$ cat src/rtl/multi_port_rob.sv
// In-order reorder buffer: one dispatch allocation per cycle, CDB_PORTS completion
// buses, in-order retire under a ready handshake, and partial flush of younger entries.
module multi_port_rob #(
    parameter int unsigned WIDTH     = 32,
    parameter int unsigned SIZE      = 16,
    parameter int unsigned CDB_PORTS = 3,
    parameter int unsigned TAG_W     = $clog2(SIZE)
) (
    input  logic                       clk,
    input  logic                       rst,
    input  logic                       alloc_valid,
    input  logic [WIDTH-1:0]           alloc_pc,
    input  logic [4:0]                 alloc_rd,
    output logic                       alloc_ready,
    output logic [TAG_W-1:0]           alloc_tag,
    input  logic [CDB_PORTS-1:0]       cdb_valid,
    input  logic [CDB_PORTS*TAG_W-1:0] cdb_tag,
    input  logic [CDB_PORTS*WIDTH-1:0] cdb_data,
    output logic                       commit_valid,
    input  logic                       commit_ready,
    output logic [TAG_W-1:0]           commit_tag,
    output logic [4:0]                 commit_rd,
    output logic [WIDTH-1:0]           commit_data,
    output logic [WIDTH-1:0]           commit_pc,
    input  logic                       flush,
    input  logic [TAG_W-1:0]           flush_tag,
    output logic [TAG_W:0]             count
);

    localparam int unsigned      CNT_W    = TAG_W + 1;
    localparam logic [CNT_W-1:0] FULL_CNT = CNT_W'(SIZE);

    logic [TAG_W-1:0] r_head;
    logic [TAG_W-1:0] r_tail;
    logic [CNT_W-1:0] r_count;

    logic             r_valid [SIZE];
    logic             r_rdy   [SIZE];
    logic [4:0]       r_rd    [SIZE];
    logic [WIDTH-1:0] r_pc    [SIZE];
    logic [WIDTH-1:0] r_data  [SIZE];

    logic             w_full;
    logic             w_empty;
    logic             w_alloc;
    logic             w_commit;
    logic [TAG_W-1:0] w_flush_off;
    logic             w_flush_hit;
    logic             w_squash   [SIZE];
    logic             w_cdb_hit  [SIZE];
    logic [WIDTH-1:0] w_cdb_data [SIZE];

    assign w_full      = (r_count == FULL_CNT);
    assign w_empty     = (r_count == '0);
    assign alloc_ready = !w_full && !flush;
    assign alloc_tag   = r_tail;
    assign w_alloc     = alloc_valid && alloc_ready;

    assign commit_valid = !w_empty && r_valid[r_head] && r_rdy[r_head];
    assign w_commit     = commit_valid && commit_ready;
    assign commit_tag   = w_empty ? '0 : r_head;
    assign commit_rd    = w_empty ? '0 : r_rd[r_head];
    assign commit_data  = w_empty ? '0 : r_data[r_head];
    assign commit_pc    = w_empty ? '0 : r_pc[r_head];
    assign count        = r_count;

    // Flush only counts when flush_tag sits inside the occupied window.
    assign w_flush_off = flush_tag - r_head;
    assign w_flush_hit = flush && (CNT_W'(w_flush_off) < r_count);

    always_comb begin
        for (int i = 0; i < int'(SIZE); i++) begin
            w_squash[i] = w_flush_hit && (TAG_W'(TAG_W'(i) - r_head) > w_flush_off);
        end
    end

    // Per-entry CDB match; a higher port index overrides a lower one.
    always_comb begin
        for (int i = 0; i < int'(SIZE); i++) begin
            w_cdb_hit[i]  = 1'b0;
            w_cdb_data[i] = '0;
            for (int p = 0; p < int'(CDB_PORTS); p++) begin
                if (cdb_valid[p] && (cdb_tag[p*TAG_W +: TAG_W] == TAG_W'(i))) begin
                    w_cdb_hit[i]  = 1'b1;
                    w_cdb_data[i] = cdb_data[p*WIDTH +: WIDTH];
                end
            end
        end
    end

    always_ff @(posedge clk) begin
        if (rst) begin
            r_head  <= '0;
            r_tail  <= '0;
            r_count <= '0;
            for (int i = 0; i < int'(SIZE); i++) begin
                r_valid[i] <= 1'b0;
                r_rdy[i]   <= 1'b0;
                r_rd[i]    <= '0;
                r_pc[i]    <= '0;
                r_data[i]  <= '0;
            end
        end else begin
            if (w_commit) begin
                r_head <= r_head + TAG_W'(1);
            end

            if (w_flush_hit) begin
                r_tail  <= flush_tag + TAG_W'(1);
                r_count <= CNT_W'(w_flush_off) + CNT_W'(1) - CNT_W'(w_commit);
            end else begin
                if (w_alloc) begin
                    r_tail <= r_tail + TAG_W'(1);
                end
                r_count <= r_count + CNT_W'(w_alloc) - CNT_W'(w_commit);
            end

            // Later assignments win: completion, then retire/squash clear, then alloc.
            for (int i = 0; i < int'(SIZE); i++) begin
                if (w_cdb_hit[i] && r_valid[i] && !w_squash[i]) begin
                    r_data[i] <= w_cdb_data[i];
                    r_rdy[i]  <= 1'b1;
                end
                if ((w_commit && (TAG_W'(i) == r_head)) || w_squash[i]) begin
                    r_valid[i] <= 1'b0;
                    r_rdy[i]   <= 1'b0;
                    r_rd[i]    <= '0;
                    r_pc[i]    <= '0;
                    r_data[i]  <= '0;
                end
                if (w_alloc && (TAG_W'(i) == r_tail)) begin
                    r_valid[i] <= 1'b1;
                    r_rdy[i]   <= 1'b0;
                    r_rd[i]    <= alloc_rd;
                    r_pc[i]    <= alloc_pc;
                    r_data[i]  <= '0;
                end
            end
        end
    end

endmodule

$ cat config.mk
export PLATFORM = ihp-sg13g2
export DESIGN_NAME = multi_port_rob
export DESIGN_NICKNAME = d
export VERILOG_FILES = /design/src/rtl/multi_port_rob.sv
export SDC_FILE = /design/constraint.sdc
export NUM_CORES = 2
export LEC_CHECK = 0
export ABC_AREA = 1
export BUFFER_PORTS_ARGS = -buffer_cell sg13g2_buf_4
export CORE_MARGIN = 30
export CORE_UTILIZATION = 30
export CTS_CLUSTER_DIAMETER = 200
export DETAILED_ROUTE_END_ITERATION = 16
export PLACE_DENSITY = 0.44
export SYNTH_ARGS = -nofsm -noshare
export SYNTH_HDL_FRONTEND = slang
export SYNTH_SLANG_ARGS = --single-unit
export TNS_END_PERCENT = 100
$ cat constraint.sdc
create_clock -name clk -period 6 [get_ports clk]
set_clock_uncertainty 0.15 [all_clocks]
set_input_delay 1.8 -clock clk [delete_from_list [all_inputs] [get_ports clk]]
set_output_delay 1.8 -clock clk [all_outputs]
set_load 0.05 [all_outputs]
==> out/qor.yml <==
sta:
  setup_viol: 0
  fin_crit_sh_pct: 87.1
  rsz0062_at_grt: "no"
  setup_tns_ns: 0
  max_slew.worst_pin.slew_ns: 1.04
  drv_fanout: 2
  slew_headroom_pct: 58.5
  hold_viol_final: 0
  fin_crit_ns: 5.23
  finalMaxSlewViolations: 0
  fmax_mhz: 191
critical_path:
  critical-path-max-stage-delay_ns: 0.37
  crit_top_cell: "buf_1"
  crit_path_start_kind: "register"
  worstSetupPathType: "register to output port"
  ff2ff_path_depth: 17
  cp_top_family: "buffers and inverters"
  worstPathArrival_ns: 3.28
  cp-end-kind: "output port"
  crit_chain: "buf_2 > buf_1 > buf_1 > buf_1 > buf_1 > buf_1 > buf_1 > buf_1 > o21ai_1 > a21oi_1 > nand3b_1 > nand3_1 > a21oi_1 > buf_4"
  path_buf_inv: 9
  r2r_slack_ns: 2.06
  r2r_end: "r_data[3][23]"
  path_max_fanout: 8
  crit_path_top_delay_cell: "dfrbpq_1"
  worstPathRequired_ns: 4.05
die:
  dieHeight_um: 705
  io-pin-count: 241
  core_um2: 414000
  initial_core_util_pct: 30.2
  die_x_um: 705
  dieArea_um2: 497000
  rows: 170
  num_tap_cells: 0
worst_hold_path:
  hold_end: "r_data[1][19]"
  holdPathStages: 2
  holdCritStartpoint: "r_data[1][19]"
  hp-class: "register to register"
yosys:
  muxShareOfSynthArea_pct: 0
  ys_seq_area_share_pct: 45.2
  synthSimpleGateAreaFrac_pct: 20.1
  yosys.area_share.xor_xnor_pct: 0.163
  synth_compound_area_share_pct: 23.4
  synth_comb_area_leader: "compound AO/OA/AOI/OAI gates"
  syn_avg_cell_area_um2: 13.7
  synth_cells: 9142
  synth_seq_cells: 1153
  yosysWarnings: 1
  yosysUniqueCellTypes: 35
  synth_area_um2: 125000
  synthFlopType: "dfrbpq_1"
detailed_routing:
  vias_per_cell: 6.32
  drc: 0
  routed_wirelength_um: 422000
  detail_route.wl_per_cell_um: 38.5
  first_iter_violations: 5506
  wl_metal3_um: 199000
  wl_metal4_um: 19800
  postRouteAntennaNets: 0
  dr.pass1.iters: 5
  wl_metal2_um: 202000
  vias: 69205
power_and_ir_drop:
  p_leak_nw: 17300
  p_per_area_nw_per_um2: 138
  peakVddDrop_v: 0.00414
placement:
  dpl.cell_count: 10727
  hpwl_um: 342000
  io_buffers: 240
  place_congestion: 0.523
status:
  failed_checks: "max-fanout violations"
  status: "finished with violations"
clocking:
  cts.sinks: 1153
  cts_inserted_buffers: 194
  cts_hold_buf: 0
  htree_levels: 5
  clk_latency_ns: 0.46
  root_buffer: "buf_16"
  clock_path_buffers: 4
  cts_resized: 0
  cts_tree: "done"
  clk_pin_slew_ns: 0.03
  cts_setup_buffers: 0
final_layout:
  syn_to_final_growth_pct: 16.7
  utilization_pct: 35.2
  fin_cells: 10942
  drive_above_1_share_pct: 4.96
  nFillCells: 27506
  fin_nets: 11080
global_routing:
  antenna_found_initial: 1
  grtUsageTotal_pct: 10.5
  globalRoute.totalOverflow: 0
  grt_pass1_wl_um: 583000
  grt_pass1_vias: 67028
  grt_max_degree: 17
job:
  cap_violations: 0
==> state kept, by name, summed over array words and instances (netlist names), named ones only <==
| register | cells |
|---|---|
| alloc_tag | 4 |
| count | 5 |
| r_data | 512 |
| r_head | 4 |
| r_pc | 512 |
| r_rd | 80 |
| r_rdy | 16 |
| r_valid | 16 |
==> worst max-delay path by stage <==
stage | endpoint | slack, ns | start | cells after the start
floorplan | alloc_ready | 2.01 | flush | 2
global placement | r_data[12][23] | 0.91 | flush_tag[1] | 21
detailed placement | r_data[12][26] | 0.86 | flush_tag[0] | 20
CTS | commit_data[26] | 0.55 | register | 14
global route | commit_data[26] | 0.31 | register | 14
finish | commit_data[26] | 0.77 | register | 14
==> placed cells by master, fill, tap and decap left out, types with 36 or more instances in the layout <==
master,count
a21oi_1,987
a221oi_1,186
a22oi_1,241
buf_1,1176
buf_16,210
buf_2,36
buf_4,243
dfrbpq_1,1153
inv_1,773
nand2_1,1456
nand2b_1,270
nand3_1,786
nand4_1,36
nor2_1,379
nor3_1,91
o21ai_1,1625
tiehi,1153
==> metrics by stage <==
| step | area, um^2 | total power [mW] | hold WS [ns] | setup WS (ns) |
|---|---|---|---|---|
| floorplan | 133000 | 11.7 | 0.112 | 2.01 |
| global placement | 136000 | 12.4 | 0.124 | 0.911 |
| detailed placement | 136000 | 12.4 | 0.127 | 0.859 |
| CTS | 146000 | 20.2 | 0.134 | 0.547 |
| global route | 146000 | 20.6 | 0.147 | 0.313 |
| finish | 146000 | 20.1 | 0.133 | 0.773 |
==> power breakdown <==
| part | internal, mW | switching, mW | total (mW) |
|---|---|---|---|
| clock | 5.09 | 2.71 | 7.82 |
| combinational | 0.380 | 1.29 | 1.67 |
| sequential | 10.6 | 0.0533 | 10.6 |
==> Yosys cell counts (72+ instances only) <==
cell | n | share of area, %
a21oi_1 | 987 | 7.2
a221oi_1 | 186 | 2.2
dfrbpq_1 | 1153 | 45
buf_8 | 87 | 1.6
nand2b_1 | 270 | 2.0
nand3_1 | 786 | 5.7
a22oi_1 | 241 | 2.1
inv_1 | 772 | 3.4
nand2_1 | 1456 | 8.5
buf_1 | 813 | 4.7
buf_4 | 72 | 0.84
nor2_1 | 379 | 2.2
nor3_1 | 91 | 0.66
o21ai_1 | 1625 | 12
==> worst register-to-register path, stage delays in order (launching register included) <==
cell,delay (ns)
dfrbpq_1,0.33
inv_1,0.39
buf_1,0.28
nand3_1,0.12
nand3_1,0.05
nand3_1,0.23
nand3_1,0.29
nor2_1,0.11
nand2_1,0.07
inv_1,0.07
nand2_1,0.05
nand3_1,0.33
buf_1,0.27
buf_1,0.21
nor2_1,0.45
buf_1,0.28
nand2_1,0.08
nand2_1,0.05
==> logic make-up after synthesis <==
logic type | count (synthesis)
flops | 1153
buf+inv | 1814
other cells | 1
compound gates | 3055
xor+xnor | 14
simple gates | 3105
==> layout make-up <==
cell class	instances	area, um^2	share of cell area [%]
tie cells	1153	8370	5.74
repair buffers	1457	12400	8.53
inverters	790	4390	3.01
multi-input cells	6174	54500	37.4
flip-flops and latches	1153	56500	38.7
clock inverters	1	5.44	0.00373
clock buffers	210	9530	6.53
diodes	4	21.8	0.0149
==> layer usage <==
layer / GRT usage (%) / up-vias / share of wire, %
Metal1: - / 34159 / -
Metal2: 24.0 / 32334 / 48
Metal3: 18.3 / 2639 / 47
Metal4: 0.301 / 73 / 4.7
Metal5: 0.0824 / - / 0.33
Power figures use the tool's default switching activity.
